$ cat src/rtl/dmem_arb_pkg.sv
// Shared definitions for the two-port data-memory burst arbiter.
//   - ADDR_W_DEF / DATA_W_DEF / LEN_W_DEF : default bus widths
//   - BEAT_BYTES                          : byte stride between burst beats
//   - state_t                             : arbiter FSM encoding
//   - port_id_t                           : requester identity (p0 / p1)
package dmem_arb_pkg;

   localparam int unsigned ADDR_W_DEF = 10;
   localparam int unsigned DATA_W_DEF = 32;
   localparam int unsigned LEN_W_DEF  = 4;
   localparam int unsigned BEAT_BYTES = 4;

   typedef enum logic {
      ST_IDLE  = 1'b0,
      ST_BURST = 1'b1
   } state_t;

   typedef enum logic {
      PORT0 = 1'b0,
      PORT1 = 1'b1
   } port_id_t;

   // Port that is not p; used to hand the round-robin pointer over.
   function automatic port_id_t other_port(input port_id_t p);
      return (p == PORT0) ? PORT1 : PORT0;
   endfunction

endpackage

$ cat src/rtl/dmem_arbiter_if.sv
// Bundle of the two requester ports plus the data-memory port.
//   Requester side : pN_req/we/addr/len/wdata in, pN_gnt/rvalid/rdata/done out
//   Memory side    : mem_ReadAddr/mem_WriteAddr/mem_DataIn/mem_regWE out,
//                    mem_DataOut in (combinational read data)
// Modports:
//   slave  - the arbiter (serves the requesters, drives the memory)
//   master - the environment (requesters plus memory model)
interface dmem_arbiter_if #(
   parameter int unsigned ADDR_W = dmem_arb_pkg::ADDR_W_DEF,
   parameter int unsigned DATA_W = dmem_arb_pkg::DATA_W_DEF,
   parameter int unsigned LEN_W  = dmem_arb_pkg::LEN_W_DEF
);

   logic              p0_req;
   logic              p1_req;
   logic              p0_we;
   logic              p1_we;
   logic [ADDR_W-1:0] p0_addr;
   logic [ADDR_W-1:0] p1_addr;
   logic [LEN_W-1:0]  p0_len;
   logic [LEN_W-1:0]  p1_len;
   logic [DATA_W-1:0] p0_wdata;
   logic [DATA_W-1:0] p1_wdata;

   logic              p0_gnt;
   logic              p1_gnt;
   logic              p0_rvalid;
   logic              p1_rvalid;
   logic [DATA_W-1:0] p0_rdata;
   logic [DATA_W-1:0] p1_rdata;
   logic              p0_done;
   logic              p1_done;

   logic [ADDR_W-1:0] mem_ReadAddr;
   logic [ADDR_W-1:0] mem_WriteAddr;
   logic [DATA_W-1:0] mem_DataIn;
   logic              mem_regWE;
   logic [DATA_W-1:0] mem_DataOut;

   modport slave (
      input  p0_req, p1_req, p0_we, p1_we, p0_addr, p1_addr,
             p0_len, p1_len, p0_wdata, p1_wdata, mem_DataOut,
      output p0_gnt, p1_gnt, p0_rvalid, p1_rvalid, p0_rdata, p1_rdata,
             p0_done, p1_done, mem_ReadAddr, mem_WriteAddr, mem_DataIn,
             mem_regWE
   );

   modport master (
      output p0_req, p1_req, p0_we, p1_we, p0_addr, p1_addr,
             p0_len, p1_len, p0_wdata, p1_wdata, mem_DataOut,
      input  p0_gnt, p1_gnt, p0_rvalid, p1_rvalid, p0_rdata, p1_rdata,
             p0_done, p1_done, mem_ReadAddr, mem_WriteAddr, mem_DataIn,
             mem_regWE
   );

endinterface

$ cat src/rtl/rr_pick2.sv
// Two-requester round-robin picker.
//   req[1:0] : request vector, bit N = port N
//   ptr      : port favoured when both request
//   winner   : selected port (PORT0 when nobody requests; caller ignores it)
module rr_pick2
   import dmem_arb_pkg::*;
(
   input  logic [1:0] req,
   input  port_id_t   ptr,
   output port_id_t   winner
);

   // Lone requester always wins; the pointer only breaks ties.
   always_comb begin
      winner = PORT0;
      case (req)
         2'b01:   winner = PORT0;
         2'b10:   winner = PORT1;
         2'b11:   winner = ptr;
         default: winner = PORT0;
      endcase
   end

endmodule

$ cat src/rtl/dmem_arbiter.sv
// Two-port burst arbiter in front of a single-ported data memory.
// A burst is accepted in IDLE, then owns the memory for len+1 word beats;
// at least one IDLE cycle separates consecutive bursts.
// Ports:
//   clk   : clock, all state changes on the rising edge
//   reset : asynchronous active-high reset
//   bus   : dmem_arbiter_if.slave (requester ports + memory port)
module dmem_arbiter
   import dmem_arb_pkg::*;
#(
   parameter int unsigned ADDR_W = ADDR_W_DEF,
   parameter int unsigned DATA_W = DATA_W_DEF,
   parameter int unsigned LEN_W  = LEN_W_DEF
) (
   input logic           clk,
   input logic           reset,
   dmem_arbiter_if.slave bus
);

   state_t            state_q,  state_d;
   port_id_t          owner_q,  owner_d;
   port_id_t          ptr_q,    ptr_d;
   logic              we_q,     we_d;
   logic [ADDR_W-1:0] addr_q,   addr_d;
   logic [LEN_W-1:0]  len_q,    len_d;
   logic [LEN_W-1:0]  cnt_q,    cnt_d;
   logic [DATA_W-1:0] din_q,    din_d;
   logic [DATA_W-1:0] rdata0_q, rdata0_d;
   logic [DATA_W-1:0] rdata1_q, rdata1_d;
   logic              rvalid0_q, rvalid0_d;
   logic              rvalid1_q, rvalid1_d;

   logic [1:0]        req_c;
   port_id_t          win_c;
   logic              burst_c;
   logic              last_c;
   logic              gnt0_c;
   logic              gnt1_c;
   logic [DATA_W-1:0] wdata_c;

   assign req_c   = {bus.p1_req, bus.p0_req};
   assign burst_c = (state_q == ST_BURST);
   assign last_c  = (cnt_q == len_q);
   assign gnt0_c  = burst_c && (owner_q == PORT0);
   assign gnt1_c  = burst_c && (owner_q == PORT1);
   assign wdata_c = (owner_q == PORT1) ? bus.p1_wdata : bus.p0_wdata;

   rr_pick2 u_pick (
      .req    (req_c),
      .ptr    (ptr_q),
      .winner (win_c)
   );

   // Next-state: acceptance in IDLE, beat sequencing and read capture in BURST.
   always_comb begin
      state_d   = state_q;
      owner_d   = owner_q;
      ptr_d     = ptr_q;
      we_d      = we_q;
      addr_d    = addr_q;
      len_d     = len_q;
      cnt_d     = cnt_q;
      din_d     = din_q;
      rdata0_d  = rdata0_q;
      rdata1_d  = rdata1_q;
      rvalid0_d = 1'b0;
      rvalid1_d = 1'b0;

      case (state_q)
         ST_IDLE: begin
            if (|req_c) begin
               state_d = ST_BURST;
               owner_d = win_c;
               cnt_d   = '0;
               if (win_c == PORT1) begin
                  we_d   = bus.p1_we;
                  addr_d = bus.p1_addr;
                  len_d  = bus.p1_len;
               end else begin
                  we_d   = bus.p0_we;
                  addr_d = bus.p0_addr;
                  len_d  = bus.p0_len;
               end
               // Pointer moves only on contention, so a lone requester
               // does not steal the next tie from the other port.
               if (&req_c) begin
                  ptr_d = other_port(win_c);
               end
            end
         end

         ST_BURST: begin
            // Remember the last driven write data so it holds after the burst.
            din_d = wdata_c;
            if (!we_q) begin
               if (owner_q == PORT1) begin
                  rdata1_d  = bus.mem_DataOut;
                  rvalid1_d = 1'b1;
               end else begin
                  rdata0_d  = bus.mem_DataOut;
                  rvalid0_d = 1'b1;
               end
            end
            // Address is not advanced past the final beat so the memory
            // address outputs hold the last beat address while idle.
            if (last_c) begin
               state_d = ST_IDLE;
            end else begin
               cnt_d  = cnt_q + LEN_W'(1);
               addr_d = addr_q + ADDR_W'(BEAT_BYTES);
            end
         end

         default: state_d = ST_IDLE;
      endcase
   end

   // State and datapath registers.
   always_ff @(posedge clk or posedge reset) begin
      if (reset) begin
         state_q   <= ST_IDLE;
         owner_q   <= PORT0;
         ptr_q     <= PORT0;
         we_q      <= 1'b0;
         addr_q    <= '0;
         len_q     <= '0;
         cnt_q     <= '0;
         din_q     <= '0;
         rdata0_q  <= '0;
         rdata1_q  <= '0;
         rvalid0_q <= 1'b0;
         rvalid1_q <= 1'b0;
      end else begin
         state_q   <= state_d;
         owner_q   <= owner_d;
         ptr_q     <= ptr_d;
         we_q      <= we_d;
         addr_q    <= addr_d;
         len_q     <= len_d;
         cnt_q     <= cnt_d;
         din_q     <= din_d;
         rdata0_q  <= rdata0_d;
         rdata1_q  <= rdata1_d;
         rvalid0_q <= rvalid0_d;
         rvalid1_q <= rvalid1_d;
      end
   end

   // Grant/done/write-enable decode straight from flops, so an async reset
   // clears them (and suppresses any in-flight write) immediately.
   assign bus.p0_gnt        = gnt0_c;
   assign bus.p1_gnt        = gnt1_c;
   assign bus.p0_done       = gnt0_c && last_c;
   assign bus.p1_done       = gnt1_c && last_c;
   assign bus.p0_rvalid     = rvalid0_q;
   assign bus.p1_rvalid     = rvalid1_q;
   assign bus.p0_rdata      = rdata0_q;
   assign bus.p1_rdata      = rdata1_q;
   assign bus.mem_regWE     = burst_c && we_q;
   assign bus.mem_ReadAddr  = {addr_q[ADDR_W-1:2], 2'b00};
   assign bus.mem_WriteAddr = {addr_q[ADDR_W-1:2], 2'b00};
   // Write data must line up with the beat it belongs to, hence the bypass.
   assign bus.mem_DataIn    = burst_c ? wdata_c : din_q;

endmodule

$ cat src/flat_wrapper.sv
// flat-port wrapper written by rule: the top's interface ports become plain ports
module dmem_arbiter_flat import dmem_arb_pkg::*;
#(
   parameter int unsigned ADDR_W = ADDR_W_DEF,
   parameter int unsigned DATA_W = DATA_W_DEF,
   parameter int unsigned LEN_W  = LEN_W_DEF
)
  (clk, reset, bus_p0_req, bus_p1_req, bus_p0_we, bus_p1_we, bus_p0_addr, bus_p1_addr, bus_p0_len, bus_p1_len, bus_p0_wdata, bus_p1_wdata, bus_mem_DataOut, bus_p0_gnt, bus_p1_gnt, bus_p0_rvalid, bus_p1_rvalid, bus_p0_rdata, bus_p1_rdata, bus_p0_done, bus_p1_done, bus_mem_ReadAddr, bus_mem_WriteAddr, bus_mem_DataIn, bus_mem_regWE);
  dmem_arbiter_if #(.ADDR_W(ADDR_W), .DATA_W(DATA_W), .LEN_W(LEN_W)) bus_i ();
  input logic clk;
  input logic reset;
  input wire logic [$bits(bus_i.p0_req)-1:0] bus_p0_req;
  input wire logic [$bits(bus_i.p1_req)-1:0] bus_p1_req;
  input wire logic [$bits(bus_i.p0_we)-1:0] bus_p0_we;
  input wire logic [$bits(bus_i.p1_we)-1:0] bus_p1_we;
  input wire logic [$bits(bus_i.p0_addr)-1:0] bus_p0_addr;
  input wire logic [$bits(bus_i.p1_addr)-1:0] bus_p1_addr;
  input wire logic [$bits(bus_i.p0_len)-1:0] bus_p0_len;
  input wire logic [$bits(bus_i.p1_len)-1:0] bus_p1_len;
  input wire logic [$bits(bus_i.p0_wdata)-1:0] bus_p0_wdata;
  input wire logic [$bits(bus_i.p1_wdata)-1:0] bus_p1_wdata;
  input wire logic [$bits(bus_i.mem_DataOut)-1:0] bus_mem_DataOut;
  output wire logic [$bits(bus_i.p0_gnt)-1:0] bus_p0_gnt;
  output wire logic [$bits(bus_i.p1_gnt)-1:0] bus_p1_gnt;
  output wire logic [$bits(bus_i.p0_rvalid)-1:0] bus_p0_rvalid;
  output wire logic [$bits(bus_i.p1_rvalid)-1:0] bus_p1_rvalid;
  output wire logic [$bits(bus_i.p0_rdata)-1:0] bus_p0_rdata;
  output wire logic [$bits(bus_i.p1_rdata)-1:0] bus_p1_rdata;
  output wire logic [$bits(bus_i.p0_done)-1:0] bus_p0_done;
  output wire logic [$bits(bus_i.p1_done)-1:0] bus_p1_done;
  output wire logic [$bits(bus_i.mem_ReadAddr)-1:0] bus_mem_ReadAddr;
  output wire logic [$bits(bus_i.mem_WriteAddr)-1:0] bus_mem_WriteAddr;
  output wire logic [$bits(bus_i.mem_DataIn)-1:0] bus_mem_DataIn;
  output wire logic [$bits(bus_i.mem_regWE)-1:0] bus_mem_regWE;
  assign bus_i.p0_req = bus_p0_req;
  assign bus_i.p1_req = bus_p1_req;
  assign bus_i.p0_we = bus_p0_we;
  assign bus_i.p1_we = bus_p1_we;
  assign bus_i.p0_addr = bus_p0_addr;
  assign bus_i.p1_addr = bus_p1_addr;
  assign bus_i.p0_len = bus_p0_len;
  assign bus_i.p1_len = bus_p1_len;
  assign bus_i.p0_wdata = bus_p0_wdata;
  assign bus_i.p1_wdata = bus_p1_wdata;
  assign bus_i.mem_DataOut = bus_mem_DataOut;
  assign bus_p0_gnt = bus_i.p0_gnt;
  assign bus_p1_gnt = bus_i.p1_gnt;
  assign bus_p0_rvalid = bus_i.p0_rvalid;
  assign bus_p1_rvalid = bus_i.p1_rvalid;
  assign bus_p0_rdata = bus_i.p0_rdata;
  assign bus_p1_rdata = bus_i.p1_rdata;
  assign bus_p0_done = bus_i.p0_done;
  assign bus_p1_done = bus_i.p1_done;
  assign bus_mem_ReadAddr = bus_i.mem_ReadAddr;
  assign bus_mem_WriteAddr = bus_i.mem_WriteAddr;
  assign bus_mem_DataIn = bus_i.mem_DataIn;
  assign bus_mem_regWE = bus_i.mem_regWE;
  dmem_arbiter #(.ADDR_W(ADDR_W), .DATA_W(DATA_W), .LEN_W(LEN_W)) u_core (.clk(clk), .reset(reset), .bus(bus_i));
endmodule
$ cat config.mk
export PLATFORM = asap7
export DESIGN_NAME = dmem_arbiter_flat
export DESIGN_NICKNAME = d
export VERILOG_FILES = /design/src/rtl/dmem_arb_pkg.sv /design/src/rtl/dmem_arbiter_if.sv /design/src/rtl/rr_pick2.sv /design/src/rtl/dmem_arbiter.sv /design/src/flat_wrapper.sv
export SDC_FILE = /design/constraint.sdc
export NUM_CORES = 1
export LEC_CHECK = 0
export BUFFER_PORTS_ARGS = -buffer_cell BUFx2_ASAP7_75t_R
export CORE_ASPECT_RATIO = 1.1
export CORE_MARGIN = 1
export CORE_UTILIZATION = 52
export CORNER = TC
export CTS_CLUSTER_DIAMETER = 15
export DETAILED_ROUTE_END_ITERATION = 10
export PLACE_DENSITY = 0.86
export SKIP_LAST_GASP = 1
export SLEW_MARGIN = 5
export SYNTH_ARGS = -nofsm -noshare
export SYNTH_HDL_FRONTEND = slang
export SYNTH_SLANG_ARGS = --single-unit
$ cat constraint.sdc
# times in ps, capacitances in fF
create_clock -name clk -period 722 [get_ports clk]
set_input_delay 36.1 -clock clk [delete_from_list [all_inputs] [get_ports clk]]
set_output_delay 36.1 -clock clk [all_outputs]
set_load 3 [all_outputs]
==> results of run 1 <==
[synth_stat cells (2+ instances only)]
cell and count:
AO21x1 45, AND2x2 10, OA211x2 36, NOR2x1 9, BUFx2 47, INVx1 117, BUFx4f 2, OR3x1 11
AO32x1 2, AOI21x1 32, OAI21x1 7, NAND2x1 42, OR4x1 6, AO221x1 3, DFFASRHQNx1 118, AND4x1 3
BUFx6f 2, XOR2x2 3, OR2x2 34, BUFx3 3, OA21x2 76, XNOR2x2 4, AND3x1 16
[timing repair]
action                                 4_1_cts  5_1_grt
setup buffers                                0        0
hold buffers                               138        0
endpoints found under the hold margin      160        0
[cells by family (layout without fill, tap and decap cells)]
group                  after synthesis  after routing  share of synthesized area [%]
AO/OA/AOI/OAI                      205            205                           24.5
AND/OR/NAND/NOR                    133            133                           13.2
XOR/XNOR                             9              9                           1.65
other                                2            122                         0.0978
flip-flops                         118            118                           50.0
buffers and inverters              172            538                           10.5
[power groups by stage]
stage	Clock, mW	Combinational [mW]	Sequential, mW
2_1_floorplan	0	0.529	0.394
3_3_place_gp	0	0.665	0.399
3_5_place_dp	0	0.672	0.401
4_1_cts	0.203	0.712	0.397
5_1_grt	0.210	0.749	0.402
6_report	0.203	0.720	0.398
[flip-flops by register name, indices dropped and copies added (netlist names), 4 cells and up]
signal,cells
u_core.bus.p0_rdata,32
u_core.bus.p1_rdata,32
u_core.din_q,32
u_core.addr_q,8
u_core.cnt_q,4
u_core.len_q,4
[final timing paths]
| kind | to | from | slack, ps | depth (start not counted) |
|---|---|---|---|---|
| max reg2reg | u_core.bus.p1_rdata[7] | u_core.burst_c | 224 | 5 |
| min reg2reg | u_core.din_q[26] | u_core.din_q[26] | 54 | 1 |
| min in group asynchronous | u_core.din_q[10] | reset | 8 | 3 |
| max in group asynchronous | u_core.addr_q[8] | reset | 539 | 4 |
| min | u_core.owner_q | bus_p0_req | 4 | 4 |
| max | u_core.bus.p1_rdata[7] | u_core.burst_c | 224 | 5 |
[area by class of cell]
type / instances / area, sq um
clock buffer: 19 / 3.65
clock inverter: 13 / 1.40
fill: 694 / 41.6
inverter: 118 / 5.21
multi-input combinational: 347 / 35.2
sequential: 118 / 44.7
tap: 100 / 2.92
tie: 122 / 5.34
timing repair buffer: 388 / 28.4
[worst min-delay path: cells and delay by family]
kind,cells,cell delay [ps]
and+or+nand+nor,1,9
AOI/OAI and AO/OA,1,19
buffers and inverters,2,37
[per-stage QoR]
stage | power, mW | hold slack, ps | cell area, sq um | instances | utilization, %
after floorplan | 0.923 | 46.8 | 94.7 | 759 | -
after global placement | 1.06 | 53.9 | 112 | 1055 | 66.3
after detailed placement | 1.07 | 54.2 | 112 | 1055 | 66.3
after CTS | 1.31 | 1.59 | 127 | 1225 | 75.3
after global routing | 1.36 | 0.828 | 127 | 1225 | 75.3
final | 1.32 | 4.40 | 127 | 1225 | 75.3
[layer usage]
layer,track usage (%),share of wire [%],up-vias
M1,-,-,2882
M2,25.3,29,4049
M3,26.9,51,730
M4,4.82,14,166
M5,5.72,6.9,0
M6,0,0,0
M7,0,0,-
==> results.txt, run 1 <==
Status - completed
Clock Latency Late Sink - 83 ps
Final Setup Violations - 0
Setup WS pre-CTS - 246 ps
Core box area - 168 sq um
CTS Buf Count - 17
CP bufs+invs - 2
Fmax - 2010 MHz
Crit-path slowest cell - NAND2x1
# IOs - 253
Final min period - 498 ps
Area share of the largest cell type after synthesis - 50.0%
RSZ-0062 raised after global routing - no
Max VDD drop - 3110 uV
Async SR Flop Fraction - 100%
Final period utilization - 69.0%
Share of cells above drive strength 1 - 52.3%
M2 WL - 677 um
Cells after Synth - 639
Routed len/inst - 1.93 um
Die width - 14.5 um
Remaining Overflow, GRT - 0
Initial Util - 53.1%
Hold WC Path Type - in -> reg
Commonest non-fill, non-tap cell in the layout - BUFx2
Cell Chain, Critical Path - BUFx3, NOR2x1, BUFx3, NAND2x1, OA21x2
CP Max Fanout - 52
GP Congestion - 0.568
Worst Setup End Kind - flip-flop
M4 Wirelength - 326 um
PnR worst setup slack - 224 ps
Initial DRC Count - 274
Max_cap viols - 0
Largest cells by area after synthesis - DFFASRHQNx1, OA21x2, INVx1
Commonest non-fill, non-tap cells in the layout - BUFx2, DFFASRHQNx1, TIEHIx1
Post-synthesis register bit count - 118
Slowest stage delay, CP - 131 ps
Die Y-Extent - 15.8 um
Post-CTS Resized - 0
Via density - 6.39
Clock buffer depth - 2
Seq pwr share - 30.1%
Total die area - 228 sq um
Final Hold Viols - 0
Pwr Density - 10400 mW/mm^2
TNS Setup - 0 ps
Largest net degree at the start of global routing - 67
Clock tree sinks - 118
P_int - 0.796 mW
CTS clk-pin slew, worst paths - 15 ps
Slew @ Worst Pin - 253 ps
Synth Flop Type - DFFASRHQNx1
Synth unique cells - 34
Number of global-route vias before repair - 7459
Final Max Tran Viols - 0
Clock Root Buffer - BUFx4
Routed Antenna Nets - 0
Worst Path Arrival - 561 ps
Sw Share - 39.7%
H-tree depth - 4
GRT Resource Usage Total - 12.8%
Worst setup SP type - flip-flop
DR vias - 7827
Clock skew - 5.36 ps
Sw Pwr - 0.525 mW
CTS tree - built
Post-Syn Area - 89.4 sq um
Sequential fraction of the synthesis area - 50.0%
Final nets - 1242
Post-synth top area cell - DFFASRHQNx1
Site row count - 50
# DRC - 0
Slew HR - 20.9%
Cell repeated most along the worst path - BUFx3
LEAKAGE - 88.5 nW
DRT Pass-1 Iters - 4
Clock power frac - 15.4%
Worst endpoint required time - 785 ps
Synth warn - 1
Worst path top cell family by delay - simple AND/OR/NAND/NOR gates
Crit Path Category - reg -> reg
Syn Area/Cell - 0.140 sq um
Total routed wirelength - 2.37 mm
M3 wire length - 1.20 mm
# port buffers - 244
Combinational cell fraction of total power - 54.5%
Syn-to-layout area delta - 41.8%
Global-route wire length before repair - 3.70 mm
HPWL after DPL - 1.52 mm
Antenna cells - 0
(Power assumes the default switching activity.)
==> inputs of run 2 (changes only) <==
Settings changed: CORE_UTILIZATION 52 to 51, PLACE_DENSITY 0.86 to 0.85.
Clock period 722 ps to 490 ps, I/O delays scaled along.
==> run 2 against run 1 <==
The run now ends with negative hold slack unresolved. Clock skew down 0.19 ps. Global-route usage is 0.64 points higher. Sequential share of layout area is 2.3 points lower. Non-clock buffer count rose by 114. Worst setup slack lost 200 ps. Count of clock-buffer cells in the layout is 2 higher. First-iteration DRC count shrank 58%. Critical path depth is 1 higher.
==> results.txt, run 2 (synthesis results as in run 1) <==
# fillers - 618 (-11%)
Syn-to-layout area delta - 51.7%
Post-CTS Setup Repair Bufs - 0 (unchanged)
Worst endpoint required time - 466 ps (-319 ps)
# port buffers - 244 (unchanged)
Final Power - 2.09 mW (+58%)
CTS Buf Count - 17 (unchanged)
Routed Antenna Nets - 0 (unchanged)
Design area - 136 sq um (+6.9%)
TNS Setup - 0 ps (unchanged)
GRT Resource Usage Total - 13.5% (+0.64 points)
Commonest non-fill, non-tap cell in the layout - BUFx2
Clock skew - 5.16 ps (-0.194 ps)
Placed inst area - 112 sq um (+0.24%)
Remaining Overflow, GRT - 0 (unchanged)
Max_cap viols - 0 (unchanged)
Share of cells above drive strength 1 - 56.7% (+4.4 points)
Clock Root Buffer - BUFx4
Crit path from - u_core.burst_c
Antenna cells - 0 (unchanged)
Final Max Tran Viols - 0 (unchanged)
Pwr Density - 15400 mW/mm^2 (+48%)
Clock buffer depth - 2 (unchanged)
Clock Latency Late Sink - 84 ps (about the same)
Total die area - 232 sq um (+1.7%)
Area occupied by registers - 44.7 sq um (unchanged)
CP Max Fanout - 54 (+3.8%)
Core box area - 173 sq um (+2.9%)
Worst setup SP type - flip-flop
Slew HR - 21.4% (+0.57 points)
Max VDD drop - 4330 uV (+39%)
DRT Pass-1 Iters - 4 (unchanged)
CTS clk-pin slew, worst paths - 16 ps (about the same)
Violated checks - negative hold slack
Final period utilization - 95.8%
# DRC - 0 (unchanged)
Status - complete, but fails checks
Slew @ Worst Pin - 251 ps (-1.83 ps)
Clock tree sinks - 118 (unchanged)
Footprint of the multi-input gates - 35.2 sq um (unchanged)
Worst reg2reg path startpoint - u_core.burst_c
Worst R2R Path Depth - 6 (+1)
Commonest non-fill, non-tap cells in the layout - BUFx2, DFFASRHQNx1, TIEHIx1
Largest net degree at the start of global routing - 75 (+12%)
Site row count - 51 (+2.0%)
DR vias - 8633 (+10%)
Routed len/inst - 1.99 um (+2.8%)
Worst Path Arrival - 445 ps (-116 ps)
Final Hold Viols - 1 (+1)
Crit path capture - bus_mem_DataIn[2]
Worst hold margin - -0.00526 ps (-4.41 ps)
Initial Util - 51.6% (-1.5 points)
Final nets - 1356 (+9.2%)
Final min period - 469 ps
Worst Setup End Kind - output port
Fmax - 2130 MHz
R2r setup slk - 117 ps (-107 ps)
Capturing point of the worst reg2reg path - u_core.din_q[9]
Total routed wirelength - 2.67 mm (+12%)
Hold WC Path Type - in -> async
Die width - 14.6 um (+0.84%)
Crit Path Category - reg -> out
H-tree depth - 4 (unchanged)
Via density - 6.44 (+0.76%)
Number of global-route vias before repair - 7976 (+6.9%)
LEAKAGE - 97.3 nW (+9.9%)
RSZ-0062 raised after global routing - no
CTS tree - built
Die Y-Extent - 15.9 um (+0.85%)
Final Setup Violations - 0 (unchanged)
# IOs - 253 (unchanged)
Global-route wire length before repair - 3.94 mm (+6.4%)
Initial DRC Count - 116 (-58%)
GP Congestion - 0.586 (+3.2%)
HPWL after DPL - 1.49 mm (-2.1%)
-- run 2: changes by cell type in the layout (fill, tap and decap cells not counted) --
cell,previous run,this run
BUFx10,17,18
BUFx2,383,496
BUFx3,6,5
BUFx6f,0,2
BUFx8,0,1
INVx2,1,0
INVx3,5,3
INVx6,1,2
-- run 2: worst min path at each step --
stage                         from                      end  slack [ps]  cells past startpoint
2_1_floorplan   bus_mem_DataOut[0]   u_core.bus.p1_rdata[0]          35                      1
3_3_place_gp   bus_mem_DataOut[31]  u_core.bus.p1_rdata[31]          53                      2
4_1_cts           bus_p0_wdata[15]         u_core.din_q[15]         -19                      4
6_report                     reset         u_core.din_q[10]      -0.005                      3
5_1_grt                      reset         u_core.din_q[10]        -0.4                      3
3_5_place_dp   bus_mem_DataOut[24]  u_core.bus.p1_rdata[24]          53                      2
-- run 2: layer usage --
layer,routed length [um],GRT usage (%),vias up
M1,-,-,3110
M2,731,27.4,4478
M3,1380,28.2,863
M4,378,4.49,182
M5,177,5.98,0
M6,0,0,0
M7,0,0,-
-- run 2: worst max-delay path: stages, from the launching register on --
cell,delay (ps)
DFFASRHQNx1,62
BUFx6f,40
INVx3,75
OA211x2,69
BUFx2,22
AOI21x1,15
BUFx2,33
-- run 2: metrics by stage --
step	util, %	worst slack, ps	instances
detailed placement	64.6	131	1058
finish	78.3	20.6	1341
global route	78.3	22.7	1341
CTS	76.9	32.2	1309
global placement	64.6	131	1058
floorplan	-	149	759
-- run 2: final cells by class --
| class | instances | area share, % |
|---|---|---|
| repair buffers | 502 | 27.2 |
| flip-flops and latches | 118 | 33.0 |
| clock buffers | 21 | 2.97 |
| well taps | 102 | 2.19 |
| inverters | 118 | 3.85 |
| clock inverters | 11 | 0.957 |
| multi-input cells | 347 | 26.0 |
| tie cells | 122 | 3.94 |
-- run 2: power breakdown --
group	internal [mW]	switching, mW	leakage [nW]
Combinational	0.578	0.605	68.2
Clock	0.181	0.136	7.30
Sequential	0.511	0.0790	21.8
Total	1.27	0.819	97.3
-- run 2: timing repair --
action,CTS,global route
resized for setup,0,1
hold endpoints to repair,171,49
endpoints found under the setup margin,0,7
hold buffers,219,32
==> inputs of run 3 (changes only) <==
Settings changed: PLACE_DENSITY 0.85 to 0.81, TNS_END_PERCENT from default to 1.
==> run 3 against run 2 <==
Global-route usage is 0.35 points lower. Worst hold slack better by 3.2 ps. Flip-flop and latch count stayed put. Critical endpoint is now bus_mem_DataIn[14]. Clock skew is 0.58 ps lower. Largest cell class unchanged. Fmax is 11% higher. The run now ends clean. Total power is 0.85% lower.
==> results.txt, run 3 (synthesis results as in run 1) <==
Total routed wirelength - 2.54 mm (-4.7%)
CTS tree - built
M2 WL - 719 um (-1.6%)
Die Y-Extent - 15.9 um (unchanged)
Worst endpoint required time - 466 ps (about the same)
Clock Root Buffer - BUFx4
# IOs - 253 (unchanged)
Syn-to-layout area delta - 51.8%
GRT Resource Usage Total - 13.1% (-0.35 points)
Global-route wire length before repair - 3.86 mm (-2.1%)
Design area - 136 sq um (+0.12%)
Routed len/inst - 1.89 um (-4.8%)
Cell Chain, Critical Path - INVx2, OA211x2, BUFx2, AOI21x1, BUFx2
Final Setup Violations - 0 (unchanged)
# port buffers - 244 (unchanged)
Pwr Density - 15300 mW/mm^2 (-0.97%)
Hold Path Sink - u_core.bus.p1_rdata[6]
Die width - 14.6 um (unchanged)
Number of global-route vias before repair - 7956 (-0.25%)
Final Hold Viols - 0 (-1)
Placed inst area - 112 sq um (unchanged)
Max_cap viols - 0 (unchanged)
Initial Util - 51.6% (unchanged)
H-tree depth - 4 (unchanged)
Hold depth - 4
Worst setup SP type - flip-flop
Post-CTS Resized - 0 (unchanged)
M3 wire length - 1.29 mm (-6.5%)
GP Congestion - 0.586 (about the same)
Total die area - 232 sq um (unchanged)
CTS Buf Count - 17 (unchanged)
Fmax - 2370 MHz (+11%)
Max VDD drop - 4460 uV (+3.0%)
Commonest non-fill, non-tap cells in the layout - BUFx2, DFFASRHQNx1, TIEHIx1
RSZ-0062 raised after global routing - no
Post-CTS Setup Repair Bufs - 0 (unchanged)
DR vias - 8387 (-2.8%)
Site row count - 51 (unchanged)
Remaining Overflow, GRT - 0 (unchanged)
Final period utilization - 86.0% (-9.8 points)
R2r setup slk - 163 ps (+46 ps)
Final nets - 1357 (+0.074%)
HP Start - bus_mem_DataOut[6]
Crit Path Category - reg -> out
Final min period - 421 ps (-47.9 ps)
TNS Setup - 0 ps (unchanged)
Largest net degree at the start of global routing - 67 (-11%)
Share of cells above drive strength 1 - 56.7% (about the same)
Slew HR - 23.0% (+1.6 points)
# DRC - 0 (unchanged)
DRT Pass-1 Iters - 4 (unchanged)
Clock skew - 4.58 ps (-0.581 ps)
Core Util, Final - 78.4% (+0.093 points)
Crit-path slowest cell - DFFASRHQNx1
Status - completed
Slowest stage delay, CP - 83 ps (+7 ps)
HPWL after DPL - 1.54 mm (+3.2%)
Initial DRC Count - 220 (+90%)
Clock buffer depth - 2 (unchanged)
Worst reg2reg path startpoint - u_core.burst_c
Clock tree sinks - 118 (unchanged)
LEAKAGE - 97.4 nW (+0.16%)
Final Max Tran Viols - 0 (unchanged)
Worst R2R Path Depth - 5 (-1)
M4 Wirelength - 359 um (-5.0%)
Cell repeated most along the worst path - BUFx2
CTS clk-pin slew, worst paths - 14 ps (-2 ps)
Worst Setup End Kind - output port
Via density - 6.25 (-2.9%)
Capturing point of the worst reg2reg path - u_core.din_q[14]
Routed Antenna Nets - 0 (unchanged)
Hold WC Path Type - in -> reg
Core box area - 173 sq um (unchanged)
Commonest non-fill, non-tap cell in the layout - BUFx2
Antenna cells - 0 (unchanged)
Slew @ Worst Pin - 246 ps (-4.98 ps)
Worst Path Arrival - 397 ps (-48 ps)
Hold_buf cts - 221 (+0.91%)
CP Max Fanout - 43 (-20%)
# fillers - 689 (+11%)
Clock Latency Late Sink - 82 ps (-2 ps)
-- run 3: cell count changes in the layout (fill, tap and decap cells not counted), sizes merged --
cell / before / now
BUF: 523 / 524
-- run 3: how the worst max path moves through the flow --
stage	from	end	slack (ps)	cells after the start
2_1_floorplan	reset	u_core.addr_q[2]	149	1
3_3_place_gp	u_core.cnt_q[0]	u_core.addr_q[4]	175	4
3_5_place_dp	u_core.cnt_q[0]	u_core.addr_q[4]	176	4
4_1_cts	u_core.burst_c	bus_mem_DataIn[14]	86	5
5_1_grt	u_core.burst_c	bus_mem_DataIn[7]	54	5
6_report	u_core.burst_c	bus_mem_DataIn[14]	69	5
-- run 3: layout make-up --
cell class / instances / area (sq um) / area share, %
flip-flops and latches: 118 / 44.7 / 33.0
clock inverters: 11 / 1.27 / 0.934
well taps: 102 / 2.97 / 2.19
repair buffers: 503 / 36.9 / 27.2
multi-input cells: 347 / 35.2 / 25.9
inverters: 118 / 5.21 / 3.83
clock buffers: 21 / 4.16 / 3.06
tie cells: 122 / 5.34 / 3.93
-- run 3: layer usage --
layer  track usage [%]  vias up  share of wire (%)
M6                   0        0                  0
M4                4.98      170                 14
M7                   0        -                  0
M3                27.4      769                 51
M2                26.2     4335                 28
M1                   -     3113                  -
M5                5.82        0                6.9
-- run 3: stage by stage --
step | cells | worst slack, ps | hold slack, ps | total power, mW
floorplan | 759 | 149 | 35.2 | 1.36
global route | 1342 | 54.1 | 0.344 | 2.13
finish | 1342 | 68.6 | 3.23 | 2.07
global placement | 1058 | 175 | 53.0 | 1.57
CTS | 1311 | 85.7 | -17.8 | 2.04
detailed placement | 1058 | 176 | 53.1 | 1.58
-- run 3: power breakdown --
group,internal [mW],switching [mW],leakage (nW)
registers,0.511,0.0766,21.8
clock network,0.187,0.132,7.48
logic,0.571,0.594,68.2
total,1.27,0.803,97.4
-- run 3: worst max-delay path, delay by kind of cell (launching register included) --
family	cells	cell delay, ps
AOI/OAI and AO/OA	2	93
buffers and inverters	3	116
DFF	1	83
